<file path="src/rtl/lamp_fpu_exp2_pkg.sv">
// lampFPU exp2 shared definitions: field widths, constants, FSM/result enums and mantissa ROM generator.
// Latency: n/a (package).
// Backpressure: n/a (package).
package lamp_fpu_exp2_pkg;

  localparam int LAMP_FLOAT_S_DW = 1;
  localparam int LAMP_FLOAT_E_DW = 8;
  localparam int LAMP_FLOAT_F_DW = 7;

  localparam int EXP2_BIAS      = 127;
  localparam int EXP2_MAX_SHIFT = 6;
  localparam int EXP2_MIN_E     = 120;
  localparam int EXP2_FIX_W     = 16;
  localparam int EXP2_LUT_AW    = 7;

  localparam logic [LAMP_FLOAT_E_DW-1:0] EXP2_E_INF  = 8'hFF;
  localparam logic [LAMP_FLOAT_E_DW-1:0] EXP2_E_ONE  = 8'd127;
  localparam logic [LAMP_FLOAT_F_DW-1:0] EXP2_F_QNAN = 7'h40;

  typedef enum logic [2:0] {ST_IDLE, ST_CONV, ST_LUT, ST_PACK, ST_DONE} exp2_state_t;

  // Result class decided during conversion; SP_NONE means "use the LUT path".
  typedef enum logic [2:0] {SP_NONE, SP_OVF, SP_UNF, SP_NAN, SP_INF, SP_ZERO, SP_ONE} exp2_spec_t;

  // round(2^(r/128)*128) - 128, evaluated with a Q30 Taylor series of exp(r*ln2/128).
  // Only ever called with constant arguments, so it folds to a table at elaboration.
  function automatic logic [6:0] exp2_lut_val(input int unsigned r);
    longint unsigned y;
    longint unsigned term;
    longint unsigned sum;
    logic [63:0]     t;
    y    = (64'(r) * 64'd744261118) >> 7;  // r * ln2 / 128 in Q30
    term = 64'd1 << 30;
    sum  = 64'd1 << 30;
    for (int k = 1; k <= 12; k++) begin
      term = ((term * y) >> 30) / 64'(k);
      sum  = sum + term;
    end
    t = ((sum + (64'd1 << 22)) >> 23) - 64'd128;
    return t[6:0];
  endfunction

endpackage

</file>
<file path="src/rtl/lamp_fpu_exp2_if.sv">
// Operand/result bundle between the lampFPU datapath and the exp2 unit.
// Latency: n/a (wiring only).
// Backpressure: none; start is level-sampled, result is a one-cycle valid pulse.
interface lamp_fpu_exp2_if;
  import lamp_fpu_exp2_pkg::*;

  logic                       doExp_i;
  logic [LAMP_FLOAT_S_DW-1:0] s_op_i;
  logic [LAMP_FLOAT_E_DW-1:0] e_op_i;
  logic [LAMP_FLOAT_F_DW-1:0] f_op_i;
  logic                       isZ_op_i;
  logic                       isInf_op_i;
  logic                       isSNAN_op_i;
  logic                       isQNAN_op_i;
  logic [LAMP_FLOAT_S_DW-1:0] s_res_o;
  logic [LAMP_FLOAT_E_DW-1:0] e_res_o;
  logic [LAMP_FLOAT_F_DW-1:0] f_res_o;
  logic                       valid_o;
  logic                       isOverflow_o;
  logic                       isUnderflow_o;
  logic                       isToRound_o;

  modport master (
    output doExp_i, s_op_i, e_op_i, f_op_i, isZ_op_i, isInf_op_i, isSNAN_op_i, isQNAN_op_i,
    input  s_res_o, e_res_o, f_res_o, valid_o, isOverflow_o, isUnderflow_o, isToRound_o
  );

  modport slave (
    input  doExp_i, s_op_i, e_op_i, f_op_i, isZ_op_i, isInf_op_i, isSNAN_op_i, isQNAN_op_i,
    output s_res_o, e_res_o, f_res_o, valid_o, isOverflow_o, isUnderflow_o, isToRound_o
  );
endinterface

</file>
<file path="src/rtl/lamp_fpu_exp2_lut.sv">
// 2^(r/128) mantissa ROM: 7-bit fraction index in, 7-bit stored mantissa (hidden bit dropped) out.
// Latency: combinational.
// Backpressure: none.
module lamp_fpu_exp2_lut
  import lamp_fpu_exp2_pkg::*;
#(
  parameter int LUT_AW = EXP2_LUT_AW
) (
  input  logic [LUT_AW-1:0] addr,
  output logic [6:0]        data
);

  logic [6:0] rom [2**LUT_AW];

  for (genvar i = 0; i < 2**LUT_AW; i++) begin : g_rom
    localparam logic [6:0] VAL = exp2_lut_val(i);
    assign rom[i] = VAL;
  end

  assign data = rom[addr];

endmodule

</file>
<file path="src/rtl/lamp_fpu_exp2.sv">
// bfloat16 2^x unit: IDLE->CONV->LUT->PACK->DONE; optional RNE conversion via LAMP_FPU_EXP2_RNE_EN.
// Latency: doExp_i sampled at edge k -> valid_o high in the cycle after edge k+4; one op per 5 cycles.
// Backpressure: none; doExp_i is ignored outside IDLE, results hold until the next completion.
module lamp_fpu_exp2
  import lamp_fpu_exp2_pkg::*;
#(
  parameter int LUT_AW = EXP2_LUT_AW
) (
  input logic             clk,
  input logic             rst,
  lamp_fpu_exp2_if.slave  bus
);

  exp2_state_t state, state_nxt;
  logic op_load, conv_en, lut_en, pack_en, out_load;

  // operand, conversion, lookup and pack stage registers
  logic                 op_s, op_z, op_inf, op_nan;
  logic [7:0]           op_e;
  logic [6:0]           op_f;
  logic [15:0]          x_q;
  exp2_spec_t           spec_q;
  logic                 rnd_q;
  logic signed [9:0]    expsum_q;
  logic [6:0]           mant_q;
  logic [7:0]           pk_e;
  logic [6:0]           pk_f;
  logic                 pk_ovf, pk_unf, pk_rnd;

  // FSM state register
  always_ff @(posedge clk) begin
    if (rst) state <= ST_IDLE;
    else     state <= state_nxt;
  end

  // FSM next-state: fixed walk through the stages once started
  always_comb begin
    state_nxt = state;
    case (state)
      ST_IDLE: if (bus.doExp_i) state_nxt = ST_CONV;
      ST_CONV: state_nxt = ST_LUT;
      ST_LUT:  state_nxt = ST_PACK;
      ST_PACK: state_nxt = ST_DONE;
      default: state_nxt = ST_IDLE;
    endcase
  end

  // FSM outputs: one load enable per stage
  always_comb begin
    op_load  = (state == ST_IDLE) && bus.doExp_i;
    conv_en  = (state == ST_CONV);
    lut_en   = (state == ST_LUT);
    pack_en  = (state == ST_PACK);
    out_load = (state == ST_DONE);
  end

  // CONV: class/range decisions and Q8.7 fixed-point conversion of the operand
  logic [7:0]  mant_full;
  logic [20:0] wide;
  logic [13:0] xmag;
  logic [6:0]  dropped;
  logic        inexact;
  exp2_spec_t  spec_c;
  logic [15:0] x_c;

  assign mant_full = {1'b1, op_f};

  always_comb begin
    spec_c  = SP_NONE;
    wide    = '0;
    xmag    = '0;
    dropped = '0;
    inexact = 1'b0;
    if (op_nan)                                          spec_c = SP_NAN;
    else if (op_inf)                                     spec_c = op_s ? SP_ZERO : SP_INF;
    else if (op_z)                                       spec_c = SP_ONE;
    else if (op_e > 8'(EXP2_BIAS + EXP2_MAX_SHIFT))      spec_c = op_s ? SP_UNF : SP_OVF;
    else if (op_e < 8'(EXP2_MIN_E))                      inexact = 1'b1;
    else begin
      wide    = 21'(mant_full) << (op_e - 8'(EXP2_MIN_E));
      xmag    = wide[20:7];
      dropped = wide[6:0];
      inexact = |dropped;
`ifdef LAMP_FPU_EXP2_RNE_EN
      if (dropped[6] && ((|dropped[5:0]) || xmag[0])) xmag = xmag + 14'd1;
`endif
    end
    x_c = op_s ? (16'd0 - {2'b00, xmag}) : {2'b00, xmag};
  end

  // LUT: split X into integer n and fraction r
  logic [6:0]        lut_data;
  logic signed [9:0] expsum_c;

  lamp_fpu_exp2_lut #(.LUT_AW(LUT_AW)) u_lut (
    .addr (x_q[LUT_AW-1:0]),
    .data (lut_data)
  );

  assign expsum_c = $signed({x_q[15], x_q[15:7]}) + 10'sd127;

  // PACK: final exponent/fraction and status flags
  logic [7:0] pk_e_c;
  logic [6:0] pk_f_c;
  logic       pk_ovf_c, pk_unf_c, pk_rnd_c;

  always_comb begin
    pk_e_c   = '0;
    pk_f_c   = '0;
    pk_ovf_c = 1'b0;
    pk_unf_c = 1'b0;
    pk_rnd_c = 1'b0;
    case (spec_q)
      SP_NONE: begin
        pk_rnd_c = rnd_q;
        if (expsum_q >= 10'sd255) begin
          pk_e_c   = EXP2_E_INF;
          pk_ovf_c = 1'b1;
        end else if (expsum_q <= 10'sd0) begin
          pk_unf_c = 1'b1;
        end else begin
          pk_e_c = expsum_q[7:0];
          pk_f_c = mant_q;
        end
      end
      SP_OVF: begin
        pk_e_c   = EXP2_E_INF;
        pk_ovf_c = 1'b1;
      end
      SP_UNF:  pk_unf_c = 1'b1;
      SP_NAN: begin
        pk_e_c = EXP2_E_INF;
        pk_f_c = EXP2_F_QNAN;
      end
      SP_INF:  pk_e_c = EXP2_E_INF;
      SP_ONE:  pk_e_c = EXP2_E_ONE;
      default: pk_e_c = '0;
    endcase
  end

  // datapath and output registers; reset clears everything including results
  always_ff @(posedge clk) begin
    if (rst) begin
      {op_s, op_z, op_inf, op_nan, op_e, op_f} <= '0;
      x_q               <= '0;
      spec_q            <= SP_NONE;
      rnd_q             <= 1'b0;
      expsum_q          <= '0;
      mant_q            <= '0;
      {pk_e, pk_f}      <= '0;
      {pk_ovf, pk_unf, pk_rnd} <= '0;
      bus.s_res_o       <= '0;
      bus.e_res_o       <= '0;
      bus.f_res_o       <= '0;
      bus.valid_o       <= 1'b0;
      bus.isOverflow_o  <= 1'b0;
      bus.isUnderflow_o <= 1'b0;
      bus.isToRound_o   <= 1'b0;
    end else begin
      bus.valid_o <= out_load;
      if (op_load) begin
        op_s   <= bus.s_op_i[0];
        op_e   <= bus.e_op_i;
        op_f   <= bus.f_op_i;
        op_z   <= bus.isZ_op_i;
        op_inf <= bus.isInf_op_i;
        op_nan <= bus.isSNAN_op_i | bus.isQNAN_op_i;
      end
      if (conv_en) begin
        x_q    <= x_c;
        spec_q <= spec_c;
        rnd_q  <= inexact;
      end
      if (lut_en) begin
        expsum_q <= expsum_c;
        mant_q   <= lut_data;
      end
      if (pack_en) begin
        pk_e   <= pk_e_c;
        pk_f   <= pk_f_c;
        pk_ovf <= pk_ovf_c;
        pk_unf <= pk_unf_c;
        pk_rnd <= pk_rnd_c;
      end
      if (out_load) begin
        bus.s_res_o       <= '0;
        bus.e_res_o       <= pk_e;
        bus.f_res_o       <= pk_f;
        bus.isOverflow_o  <= pk_ovf;
        bus.isUnderflow_o <= pk_unf;
        bus.isToRound_o   <= pk_rnd;
      end
    end
  end

endmodule
</file>
<file path="src/flat_wrapper.sv">
// flat-port wrapper written by rule: the top's interface ports become plain ports
module lamp_fpu_exp2_flat import lamp_fpu_exp2_pkg::*;
#(
  parameter int LUT_AW = EXP2_LUT_AW
)
  (clk, rst, bus_doExp_i, bus_s_op_i, bus_e_op_i, bus_f_op_i, bus_isZ_op_i, bus_isInf_op_i, bus_isSNAN_op_i, bus_isQNAN_op_i, bus_s_res_o, bus_e_res_o, bus_f_res_o, bus_valid_o, bus_isOverflow_o, bus_isUnderflow_o, bus_isToRound_o);
  lamp_fpu_exp2_if bus_i ();
  input logic clk;
  input logic rst;
  input wire logic [$bits(bus_i.doExp_i)-1:0] bus_doExp_i;
  input wire logic [$bits(bus_i.s_op_i)-1:0] bus_s_op_i;
  input wire logic [$bits(bus_i.e_op_i)-1:0] bus_e_op_i;
  input wire logic [$bits(bus_i.f_op_i)-1:0] bus_f_op_i;
  input wire logic [$bits(bus_i.isZ_op_i)-1:0] bus_isZ_op_i;
  input wire logic [$bits(bus_i.isInf_op_i)-1:0] bus_isInf_op_i;
  input wire logic [$bits(bus_i.isSNAN_op_i)-1:0] bus_isSNAN_op_i;
  input wire logic [$bits(bus_i.isQNAN_op_i)-1:0] bus_isQNAN_op_i;
  output wire logic [$bits(bus_i.s_res_o)-1:0] bus_s_res_o;
  output wire logic [$bits(bus_i.e_res_o)-1:0] bus_e_res_o;
  output wire logic [$bits(bus_i.f_res_o)-1:0] bus_f_res_o;
  output wire logic [$bits(bus_i.valid_o)-1:0] bus_valid_o;
  output wire logic [$bits(bus_i.isOverflow_o)-1:0] bus_isOverflow_o;
  output wire logic [$bits(bus_i.isUnderflow_o)-1:0] bus_isUnderflow_o;
  output wire logic [$bits(bus_i.isToRound_o)-1:0] bus_isToRound_o;
  assign bus_i.doExp_i = bus_doExp_i;
  assign bus_i.s_op_i = bus_s_op_i;
  assign bus_i.e_op_i = bus_e_op_i;
  assign bus_i.f_op_i = bus_f_op_i;
  assign bus_i.isZ_op_i = bus_isZ_op_i;
  assign bus_i.isInf_op_i = bus_isInf_op_i;
  assign bus_i.isSNAN_op_i = bus_isSNAN_op_i;
  assign bus_i.isQNAN_op_i = bus_isQNAN_op_i;
  assign bus_s_res_o = bus_i.s_res_o;
  assign bus_e_res_o = bus_i.e_res_o;
  assign bus_f_res_o = bus_i.f_res_o;
  assign bus_valid_o = bus_i.valid_o;
  assign bus_isOverflow_o = bus_i.isOverflow_o;
  assign bus_isUnderflow_o = bus_i.isUnderflow_o;
  assign bus_isToRound_o = bus_i.isToRound_o;
  lamp_fpu_exp2 #(.LUT_AW(LUT_AW)) u_core (.clk(clk), .rst(rst), .bus(bus_i));
endmodule
</file>
<file path="config.mk">
export PLATFORM = ihp-sg13g2
export DESIGN_NAME = lamp_fpu_exp2_flat
export DESIGN_NICKNAME = d
export VERILOG_FILES = /design/src/rtl/lamp_fpu_exp2_pkg.sv /design/src/rtl/lamp_fpu_exp2_if.sv /design/src/rtl/lamp_fpu_exp2_lut.sv /design/src/rtl/lamp_fpu_exp2.sv /design/src/flat_wrapper.sv
export SDC_FILE = /design/constraint.sdc
export NUM_CORES = 1
export LEC_CHECK = 0
export BUFFER_PORTS_ARGS = -buffer_cell sg13g2_buf_2
export CORE_MARGIN = 17
export CORE_UTILIZATION = 60
export DETAILED_ROUTE_END_ITERATION = 8
export GPL_ROUTABILITY_DRIVEN = 0
export GPL_TIMING_DRIVEN = 0
export PLACE_DENSITY = 0.81
export SYNTH_ARGS = -nofsm -noshare
export SYNTH_HDL_FRONTEND = slang
export SYNTH_SLANG_ARGS = --single-unit
export TNS_END_PERCENT = 50
</file>
<file path="constraint.sdc">
create_clock -name clk -period 1.95 [get_ports clk]
set_input_delay 0.4875 -clock clk [delete_from_list [all_inputs] [get_ports clk]]
set_output_delay 0.4875 -clock clk [all_outputs]
set_load 0.05 [all_outputs]
</file>
==> summary.md, run 1 <==
| Metric | Value |
|---|---|
| Slowest stage delay, CP | between 0.2 and 0.3 ns |
| Number of diodes | 0 |
| Yosys top cell area share | 0.399 |
| GRT Residual Overflow | 0 |
| Setup TNS | 0 ns |
| Clock transition at path regs | 0.04 ns |
| WP depth | 14 |
| Min Tclk post-route | roughly 1.9 ns |
| Post-synthesis sequential element count | 94 |
| Worst setup path startpoint | u_core.op_e[0] |
| DRT Metal2 WL | 12900 um |
| Maximum vdd drop | 5.97 mV |
| # clock sinks | 94 |
| Total of max-cap violations | 0 |
| Status | finished with violations |
| Cell taking the most area after synthesis | dfrbpq_1 |
| Largest net degree at the start of global routing | 17 |
| Achievable frequency | between 0.5 and 0.6 GHz |
| Pleak | 395 nW |
| Worst R2R End | u_core.x_q[12] |
| CTS tree | built |
| Ports | 43 |
| Crit-path cells | buf_4 -> inv_2 -> buf_4 -> buf_2 -> mux4_1 -> a21o_1 -> nand2_1 -> nand4_1 -> buf_4 -> nor3_2 -> buf_8 -> buf_8 -> mux2_1 -> a21oi_2 |
| Cts bufs inserted | 17 |
| Setup CP Type | flip-flop to flip-flop |
| CP Max Fanout | 8 |
| Vias in the first global route | 6418 |
| Antenna-violating nets left | 0 |
| DR iter-0 viols | roughly 650 |
| Register area share after synthesis | 0.399 |
| Initial core utilization | 0.613 |
| Drt wl/cell | 24.8 um |
| Die width | 173 um |
| I/O Buffers | 41 |
| Cell family with most CP delay | buffers and inverters |
| Initial antenna violation count | 0 |
| Core area | 18800 um^2 |
| Switching power | 892 uW |
| Via count of the routed design | 6738 |
| Startpoint types | flip-flop |
| FILL cells | a little under 900 |
| Metal3 WL post-DR | 10700 um |
| Synth Area per Inst | 14.1 um^2 |
| H-tree levels | 4 |
| Vias per Instance | 6.45 |
| Number of warnings issued by yosys | 1 |
| Clock tree buffer depth | 2 |
| Setup WS pre-CTS | -0.294 ns |
| Largest cells by area after synthesis | dfrbpq_1 40%, nand2_1 8.6%, a21oi_1 7.6% |
| Nets | 1068 |
| Actual slew at the worst max-slew pin | 0.488 ns |
| Reg power frac | 0.613 |
| Setup ws final | 0.0734 ns |
| Synth cell types | 42 |
| Hold Crit Start | u_core.pk_ovf |
| Relative slew slack | 0.805 |
| 1st-pass router iterations | 4 |
| Fin Hold WS | roughly 0.29 ns |
| FF-to-FF Start | u_core.op_e[0] |
| Sw Ratio | 0.198 |
| Area growth syn-to-layout | 18.5% |
| Mapped Area | 11500 um^2 |
| Post-Synthesis Cells | 819 |
| Share of post-route cells with drive strength above 1 | 0.112 |
| Die Footprint | 29800 um^2 |
| CP max-delay cell | mux4_1 |
| Clk root buf | buf_4 |
| DR DRC count | 0 |
| Fin Clk Skew | 0.00823 ns |
| Clock share of power | 0.242 |
| Die height | 173 um |
| Worst-Skew Late Latency | 0.34 ns |
| Total GRT Usage | 0.117 |
| Hold Fails Final Rpt | 0 |
| Utilization after layout | 0.726 |
| Failing checks | max-fanout violations |
| # Taps | 0 |
| Power Dens Cells | about 330 nW/um^2 |
| Final wirelength | about 26000 um |
| Most frequent CP cell | buf_4 |
| Rows | 36 |
| First-pass GRT wire length | just over 40000 um |
| Combinational share of power | 0.145 |
| Critical Path RT | 2.15 ns |
| Metal4 Routed Length | 2290 um |
| Reg2reg path depth | 14 |
| Slew Limit Fails | 0 |
| Int Power | 3.61 mW |
| Hold crit path type | flip-flop to flip-flop |
| Crit. End Element | flip-flop |
| Period utilisation layout | 0.962 |
| FF-to-FF setup slack | 0.07 ns |
| Max-fanout violation count | 1 |
| Final Setup Violations | 0 |
| DP HPWL | 19900 um |
| Worst path buffer plus inverter count | 7 |
| Worst path arrival time | 2.08 ns |
| CP Capture Point | u_core.x_q[12] |
cells in the mapped netlist:
cell type,instances
mux4_1,6
tiehi,1
mux2_1,14
nor2_2,1
dfrbpq_1,94
a21oi_2,2
xnor2_1,9
inv_2,2
or3_1,6
nor3_2,4
nor3_1,21
nor2_1,69
nand2_1,137
nand4_1,9
and4_1,2
nor2b_1,11
nor4_1,10
nand2b_1,12
nand2_2,2
nand2b_2,2
or4_1,1
nor2b_2,1
and3_1,5
buf_4,10
nor4_2,2
nand3_1,33
xor2_1,3
a21o_1,15
or2_1,11
buf_1,57
a21oi_1,96
nand3b_1,5
and2_1,12
buf_8,3
buf_2,9
mux2_2,2
a221oi_1,16
buf_16,2
tielo,1
o21ai_1,70
a22oi_1,23
inv_1,28
power groups by stage:
stage | logic, mW | clock network [mW] | registers [mW]
floorplan | 0.432 | 0 | 2.77
global placement | 0.541 | 0 | 2.78
detailed placement | 0.593 | 0 | 2.78
CTS | 0.603 | 1.11 | 2.75
global route | 0.714 | 1.18 | 2.76
finish | 0.653 | 1.09 | 2.76
flip-flops by register name, summed over array words and instances (netlist names), 3 cells and up:
signal              count
u_core.pk_e             8
u_core.mant_q           7
u_core.op_f             7
u_core.pk_f             7
u_core.spec_q           3
u_core.bus.e_res_o      8
u_core.x_q             15
u_core.op_e             8
u_core.bus.f_res_o      7
u_core.expsum_q         9
u_core.state            3
timing repair:
| item | CTS | global route |
|---|---|---|
| gates cloned | 0 | 0 |
| gates resized for setup | 12 | 18 |
| setup endpoints to repair | 7 | 9 |
| pin swaps | 2 | 9 |
| setup buffers | 8 | 9 |
| hold buffers | 0 | 0 |
| endpoints found under the hold margin | 0 | 0 |
cell usage in the layout, fill, tap and decap left out, types with 3 or more instances in the layout:
cell        n
buf_4      10
and3_1      5
nor4_1     10
a21oi_1    96
dfrbpq_1   93
a21o_1     15
nand2_1   137
nor3_1     21
buf_1     115
nand2b_1   12
tiehi      94
nand4_1     9
mux2_1     14
nand3_1    33
and2_1     12
xor2_1      3
nor2_1     68
buf_2      59
buf_8      25
or2_1      11
o21ai_1    70
a221oi_1   16
nand3b_1    5
nor3_2      4
buf_16      3
xnor2_1     9
a22oi_1    23
or3_1       6
inv_1      30
nor2b_1    11
mux4_1      6
metrics by stage:
stage	area (um^2)	cells	total power [mW]
4_1_cts	13500	1037	4.46
2_1_floorplan	12200	912	3.20
6_report	13700	1045	4.50
5_1_grt	13700	1045	4.65
3_3_place_gp	12600	953	3.32
3_5_place_dp	13000	1010	3.37
per-layer routing:
metal   global-route usage  part of all wire  vias up
Metal5                   0            0.0025        -
Metal4             0.00890             0.088       13
Metal3               0.173              0.41      413
Metal2               0.304              0.50     3060
Metal1                   -                 -     3252
worst min path at each step:
stage          depth (start not counted)  slack, ns                 endpoint
4_1_cts                                2       0.29    u_core.bus.e_res_o[6]
6_report                               2       0.29  u_core.bus.isOverflow_o
2_1_floorplan                          2       0.27         u_core.mant_q[6]
5_1_grt                                3       0.29           u_core.op_e[2]
3_3_place_gp                           2       0.28    u_core.bus.e_res_o[3]
3_5_place_dp                           2       0.29    u_core.bus.e_res_o[6]
cells by family after synthesis:
group | after synthesis | share of synthesized area
buf+inv | 111 | 0.0840
xor+xnor | 12 | 0.0151
compound gates | 222 | 0.191
simple gates | 356 | 0.264
other cells | 2 | 0.00126
flops | 94 | 0.399
mux | 22 | 0.0453
worst register-to-register path, delay by kind of cell, from the launching register on:
kind | cells | stage delay, ns
buf+inv | 7 | 0.65
compound gates | 2 | 0.19
simple gates | 3 | 0.28
mux | 2 | 0.43
flops | 1 | 0.18
final cells by class:
class                           count  area, um^2  area share
Clock inverter                      2        10.9    0.000797
Multi-Input combinational cell    612        5950       0.435
Buffer                             81         826      0.0604
Tie cell                           95         689      0.0505
Timing Repair Buffer              114        1020      0.0749
Sequential cell                    94        4610       0.337
Clock buffer                       17         392      0.0287
Inverter                           30         167      0.0122
No activity file was read; power rests on OpenSTA's default activity.
==> run 2, diff against run 1 <==
- CORE_ASPECT_RATIO: default -> 1.25
==> run 2 against run 1 <==
Effect of this change: clock power rose by 66%; first-iteration DRC count increased by 14%; via count increased by 0.58%; the flow still finishes with violations (max-fanout violations); critical path type unchanged; register-to-register slack worse by 0.02 ns; largest power group unchanged; critical path depth unchanged; worst hold slack about the same; highest routed layer unchanged.
==> summary.md, run 2 (synthesis gave the netlist of run 1 again) <==
| Metric | Value |
|---|---|
| Status | finished with violations |
| Failing checks | max-fanout violations |
| Critical Path RT | 2.11 ns |
| I/O Buffers | 41 |
| Nets | approximately 1100 |
| Achievable frequency | 0.527 GHz |
| Setup WS pre-CTS | -0.249 ns |
| Rows | 40 |
| Min Tclk post-route | 1.90 ns |
| Max reg flops | 15 |
| GR Util Metal2 | 0.333 |
| First-pass GRT wire length | 41200 um |
| Final non-filler cell total | around 1000 |
| Slew Limit Fails | 0 |
| Metal4 Routed Length | 2560 um |
| Die height | 189 um |
| Cts hold-fix bufs | 0 |
| Metal3 WL post-DR | 9190 um |
| Most flop-heavy register | u_core.x_q |
| Crit. End Element | flip-flop |
| Drt wl/cell | 24.8 um |
| CTS tree | built |
| Commonest non-fill, non-tap cell in the layout | nand2_1 |
| Ports | 43 |
| Utilization after layout | 0.747 |
| CP Max Fanout | 8 |
| Commonest non-fill, non-tap cells in the layout | 137 x nand2_1, 112 x buf_1, 96 x a21oi_1 |
| Initial antenna violation count | 0 |
| Max-fanout violation count | 1 |
| Worst path arrival time | 2.05 ns |
| Initial core utilization | 0.618 |
| Total of max-cap violations | 0 |
| DR iter-0 viols | between 700 and 800 |
| Area growth syn-to-layout | 20.8% |
| Maximum vdd drop | 8.32 mV |
| Worst-Skew Late Latency | ~0.30 ns |
| Antenna-violating nets left | 0 |
| GRT Max-Usage Layer | Metal2 |
| Routing usage on Metal3 | 0.148 |
| 1st-pass router iterations | 5 |
| Via count of the routed design | roughly 6800 |
| DR DRC count | 0 |
| Pwr Total | 5.20 mW |
| Final Setup Violations | 0 |
| Die Footprint | 29900 um^2 |
| Largest regs | u_core.x_q x15, u_core.expsum_q x9 |
| Vias in the first global route | 6220 |
| Vias per Instance | 6.51 |
| Actual slew at the worst max-slew pin | between 0.4 and 0.5 ns |
| Cts bufs inserted | 17 |
| # Taps | 0 |
| Hold Fails Final Rpt | 0 |
| Setup CP Type | flip-flop to flip-flop |
| Pleak | 377 nW |
| Fin Clk Skew | between 0.015 and 0.02 ns |
| DP HPWL | ~20000 um |
| Clock transition at path regs | 0.03 ns |
| Final wirelength | between 20000 and 30000 um |
| Clock tree buffer depth | 2 |
| Metal4 Track Usage GR | 0.00955 |
| Number of diodes | 0 |
| Clk root buf | buf_8 |
| Total GRT Usage | 0.118 |
| GRT Residual Overflow | 0 |
| Share of post-route cells with drive strength above 1 | 0.110 |
| Setup ws final | 0.0528 ns |
| Largest net degree at the start of global routing | 17 |
| Hold crit path type | flip-flop to flip-flop |
| Power Dens Cells | 373 nW/um^2 |
| Core area | between 15000 and 20000 um^2 |
| H-tree levels | 4 |
| Relative slew slack | 0.803 |
| Period utilisation layout | 0.973 |
| Die width | 158 um |
| DRT Metal2 WL | about 14000 um |
| Cell Count Post-Placement | 1010 |
| Startpoint types | flip-flop |
| Setup TNS | 0 ns |
| # clock sinks | 94 |
==> run 2: cell types whose count changed in the layout (fill, tap and decap cells not counted) <==
cell	change
buf_4	+6
buf_2	-3
buf_8	-19
nor2_1	+1
buf_16	+15
nor2_2	-1
buf_1	-3
==> run 2: final cells by class <==
| class | instances | area, um^2 |
|---|---|---|
| fill | 847 | 4720 |
| clock inverter | 2 | 10.9 |
| inverter | 30 | 167 |
| tie | 95 | 689 |
| multi-input combinational | 612 | 5940 |
| buffer | 81 | 802 |
| sequential | 94 | 4610 |
| timing repair buffer | 110 | 960 |
| clock buffer | 17 | 749 |
==> run 2: routing by layer <==
layer   part of all wire  vias to the layer above
Metal5            0.0033                        -
Metal4             0.099                        9
Metal3              0.36                      448
Metal2              0.54                     3067
Metal1                 -                     3253
==> run 2: through the flow <==
step | cell area [um^2] | hold slack [ns]
CTS | 13800 | 0.292
finish | 13900 | 0.295
detailed placement | 13000 | 0.284
global placement | 12600 | 0.282
floorplan | 12200 | 0.273
global route | 13900 | 0.303
==> run 2: report_power, final <==
group | total [mW] | switching, mW | internal, mW
clock network | 1.81 | 0.578 | 1.23
registers | 2.76 | 0.0434 | 2.72
logic | 0.632 | 0.373 | 0.259
==> run 2: critical path: stages, from the launching register on <==
cell,delay (ns)
dfrbpq_1,0.18
buf_4,0.10
buf_4,0.11
buf_4,0.12
buf_2,0.10
buf_4,0.12
mux4_1,0.14
and2_1,0.08
o21ai_1,0.15
nand2_2,0.10
nor3_2,0.13
buf_8,0.10
buf_4,0.10
and4_1,0.17
nor4_2,0.05
==> run 2: path summary, 6_finish.rpt <==
path                            slack, ns  cells after the start            from                    end
worst max-delay path                 0.05                     14  u_core.op_e[0]         u_core.x_q[13]
worst min-delay path                 0.29                      2  u_core.pk_e[1]  u_core.bus.e_res_o[1]
worst max register to register       0.05                     14  u_core.op_e[0]         u_core.x_q[13]
worst min register to register       0.29                      2  u_core.pk_e[1]  u_core.bus.e_res_o[1]
==> run 2: what timing repair did <==
item / 4_1_cts / 5_1_grt
pin swaps: 3 / 8
gates resized for setup: 7 / 17
setup buffers: 5 / 7
setup endpoints to repair: 6 / 8
gates cloned: 0 / 0
==> run 3, diff against run 2 <==
- GPL_TIMING_DRIVEN: 0 -> default
- PLACE_DENSITY: 0.81 -> 0.92
==> run 3 against run 2 <==
Effect of this change: the flow still finishes with violations (max-fanout violations); maximum frequency is 6.5% higher; register-to-register slack improved by 0.12 ns; worst hold slack improved by 0.00056 ns; final cell count is 5.4% lower; sequential share of layout area up 1.7 points; sequential cell count did not move; count of clock-buffer cells in the layout unchanged.
==> summary.md, run 3 (synthesis gave the netlist of run 1 again) <==
| Metric | Value |
|---|---|
| Total GRT Usage | 0.0996 |
| Pwr Total | 5.11 mW |
| Clock transition at path regs | roughly 0.030 ns |
| Setup TNS | 0 ns |
| Achievable frequency | 0.561 GHz |
| Maximum vdd drop | 12.3 mV |
| Min Tclk post-route | roughly 1.8 ns |
| Largest regs | u_core.x_q x15, u_core.expsum_q x9 |
| GRT Residual Overflow | 0 |
| Core area | 18700 um^2 |
| Setup CP Type | flip-flop to flip-flop |
| 1st-pass router iterations | 5 |
| Drt wl/cell | 22.1 um |
| Initial antenna violation count | 0 |
| Slew Limit Fails | 0 |
| Via count of the routed design | between 6000 and 7000 |
| Antenna-violating nets left | 0 |
| Nets | 1008 |
| Initial core utilization | 0.618 |
| FF-to-FF setup slack | 0.17 ns |
| Rows | 40 |
| Power Dens Cells | 385 nW/um^2 |
| Worst path arrival time | 1.94 ns |
| FF-to-FF Start | u_core.op_e[1] |
| Cts bufs inserted | 17 |
| Number of diodes | 0 |
| Max reg flops | 15 |
| Status | finished with violations |
| Vias per Instance | approximately 6.3 |
| Sw Ratio | 0.188 |
| Clk root buf | buf_8 |
| Critical Path RT | 2.11 ns |
| Reg power frac | 0.545 |
| Hold Crit Start | u_core.pk_e[0] |
| Final Setup Violations | 0 |
| Commonest non-fill, non-tap cell in the layout | nand2_1 |
| Period utilisation layout | 0.914 |
| Int Power | 4.15 mW |
| Fin Clk Skew | roughly 0.017 ns |
| CP Max Fanout | 8 |
| Commonest non-fill, non-tap cells in the layout | 137 x nand2_1, 96 x a21oi_1, 94 x dfrbpq_1, 94 x tiehi, 87 x buf_1 |
| # clock sinks | 94 |
| Combinational share of power | 0.100 |
| CTS tree | built |
| DP HPWL | 16400 um |
| Failing checks | max-fanout violations |
| Vias in the first global route | 5776 |
| Ports | 43 |
| Startpoint types | flip-flop |
| # Taps | 0 |
| H-tree levels | 4 |
| Actual slew at the worst max-slew pin | 0.456 ns |
| Switching power | 959 uW |
| Worst-Skew Late Latency | 0.30 ns |
| Total of max-cap violations | 0 |
| Most flop-heavy register | u_core.x_q |
| Reg2reg path depth | 11 |
| Pleak | between 400 and 500 nW |
| Hold crit path type | flip-flop to flip-flop |
| DR DRC count | 0 |
| Final wirelength | ~22000 um |
| Max-fanout violation count | 1 |
| Hold Fails Final Rpt | 0 |
| I/O Buffers | roughly 40 |
| Die height | 189 um |
| Hold EP | u_core.bus.e_res_o[0] |
| Worst R2R End | u_core.x_q[8] |
| Clock tree buffer depth | 2 |
| DR iter-0 viols | 566 |
| Clock share of power | 0.355 |
| RSZ-0062 raised after global routing | false |
| Hold Path Depth | 2 |
| Die width | 158 um |
| Cts hold-fix bufs | 0 |
| First-pass GRT wire length | 35400 um |
| Crit. End Element | flip-flop |
| Largest net degree at the start of global routing | 17 |
| Relative slew slack | 0.818 |
| Die Footprint | 29900 um^2 |
| Area growth syn-to-layout | 14.9% |
| Share of post-route cells with drive strength above 1 | 0.0843 |
[run 3: cell count changes in the layout (fill, tap and decap cells not counted)]
cell / change
buf_1: -25
buf_16: -2
buf_2: -10
buf_4: -15
buf_8: -4
dfrbpq_1: +1
dfrbpq_2: -1
[run 3: cell type report]
cell class,instances,area [um^2]
Multi-Input combinational cell,612,5940
Fill cell,837,5400
Sequential cell,94,4600
Timing Repair Buffer,135,1090
Clock buffer,17,749
Tie cell,95,689
Inverter,30,167
Clock inverter,2,10.9
[run 3: power groups by stage]
| stage | Clock (mW) | Combinational (mW) | Sequential (mW) |
|---|---|---|---|
| final | 1.81 | 0.513 | 2.78 |
| after floorplan | 0 | 0.432 | 2.77 |
| after global placement | 0 | 0.480 | 2.80 |
| after CTS | 1.83 | 0.500 | 2.78 |
| after global routing | 1.90 | 0.569 | 2.79 |
| after detailed placement | 0 | 0.492 | 2.80 |
[run 3: how the worst max path moves through the flow]
stage	from	endpoint	slack (ns)	cells after the start
6_report	u_core.op_e[1]	u_core.x_q[8]	0.17	11
2_1_floorplan	u_core.op_e[1]	u_core.x_q[12]	0.34	11
3_3_place_gp	u_core.op_e[1]	u_core.x_q[11]	0.20	11
3_5_place_dp	u_core.op_e[1]	u_core.x_q[11]	0.15	10
4_1_cts	u_core.op_e[1]	u_core.x_q[10]	0.12	10
5_1_grt	u_core.op_e[1]	u_core.x_q[8]	0.05	11
[run 3: through the flow]
stage	setup WS (ns)	hold WS, ns	utilization	cell area, um^2	instances
6_report	0.168	0.295	0.711	13300	985
5_1_grt	0.0473	0.307	0.711	13300	985
4_1_cts	0.120	0.298	0.710	13200	984
3_5_place_dp	0.147	0.286	0.669	12500	965
3_3_place_gp	0.200	0.279	0.669	12500	965
2_1_floorplan	0.338	0.273	-	12200	912
[run 3: repair_timing]
item | in CTS | in global routing
setup buffers | 0 | 1
setup endpoints to repair | 0 | 3
resized for setup | 0 | 0
[run 3: worst max-delay path: stages (launching register included)]
cell and delay [ns]:
dfrbpq_1 0.22, buf_8 0.11, buf_4 0.12, buf_1 0.12, a21o_1 0.13, o21ai_1 0.08
a22oi_1 0.14, nand4_1 0.20, buf_1 0.14, o21ai_1 0.12, xor2_1 0.16, a21oi_1 0.10
[run 3: metal layers]
layer   vias to the layer above  global-route usage  routed length, um
Metal3                      280               0.130               8020
Metal2                     2766               0.280              12100
Metal4                        5             0.00323               1560
Metal1                     3139                   -                  -
Metal5                        -                   0                 33
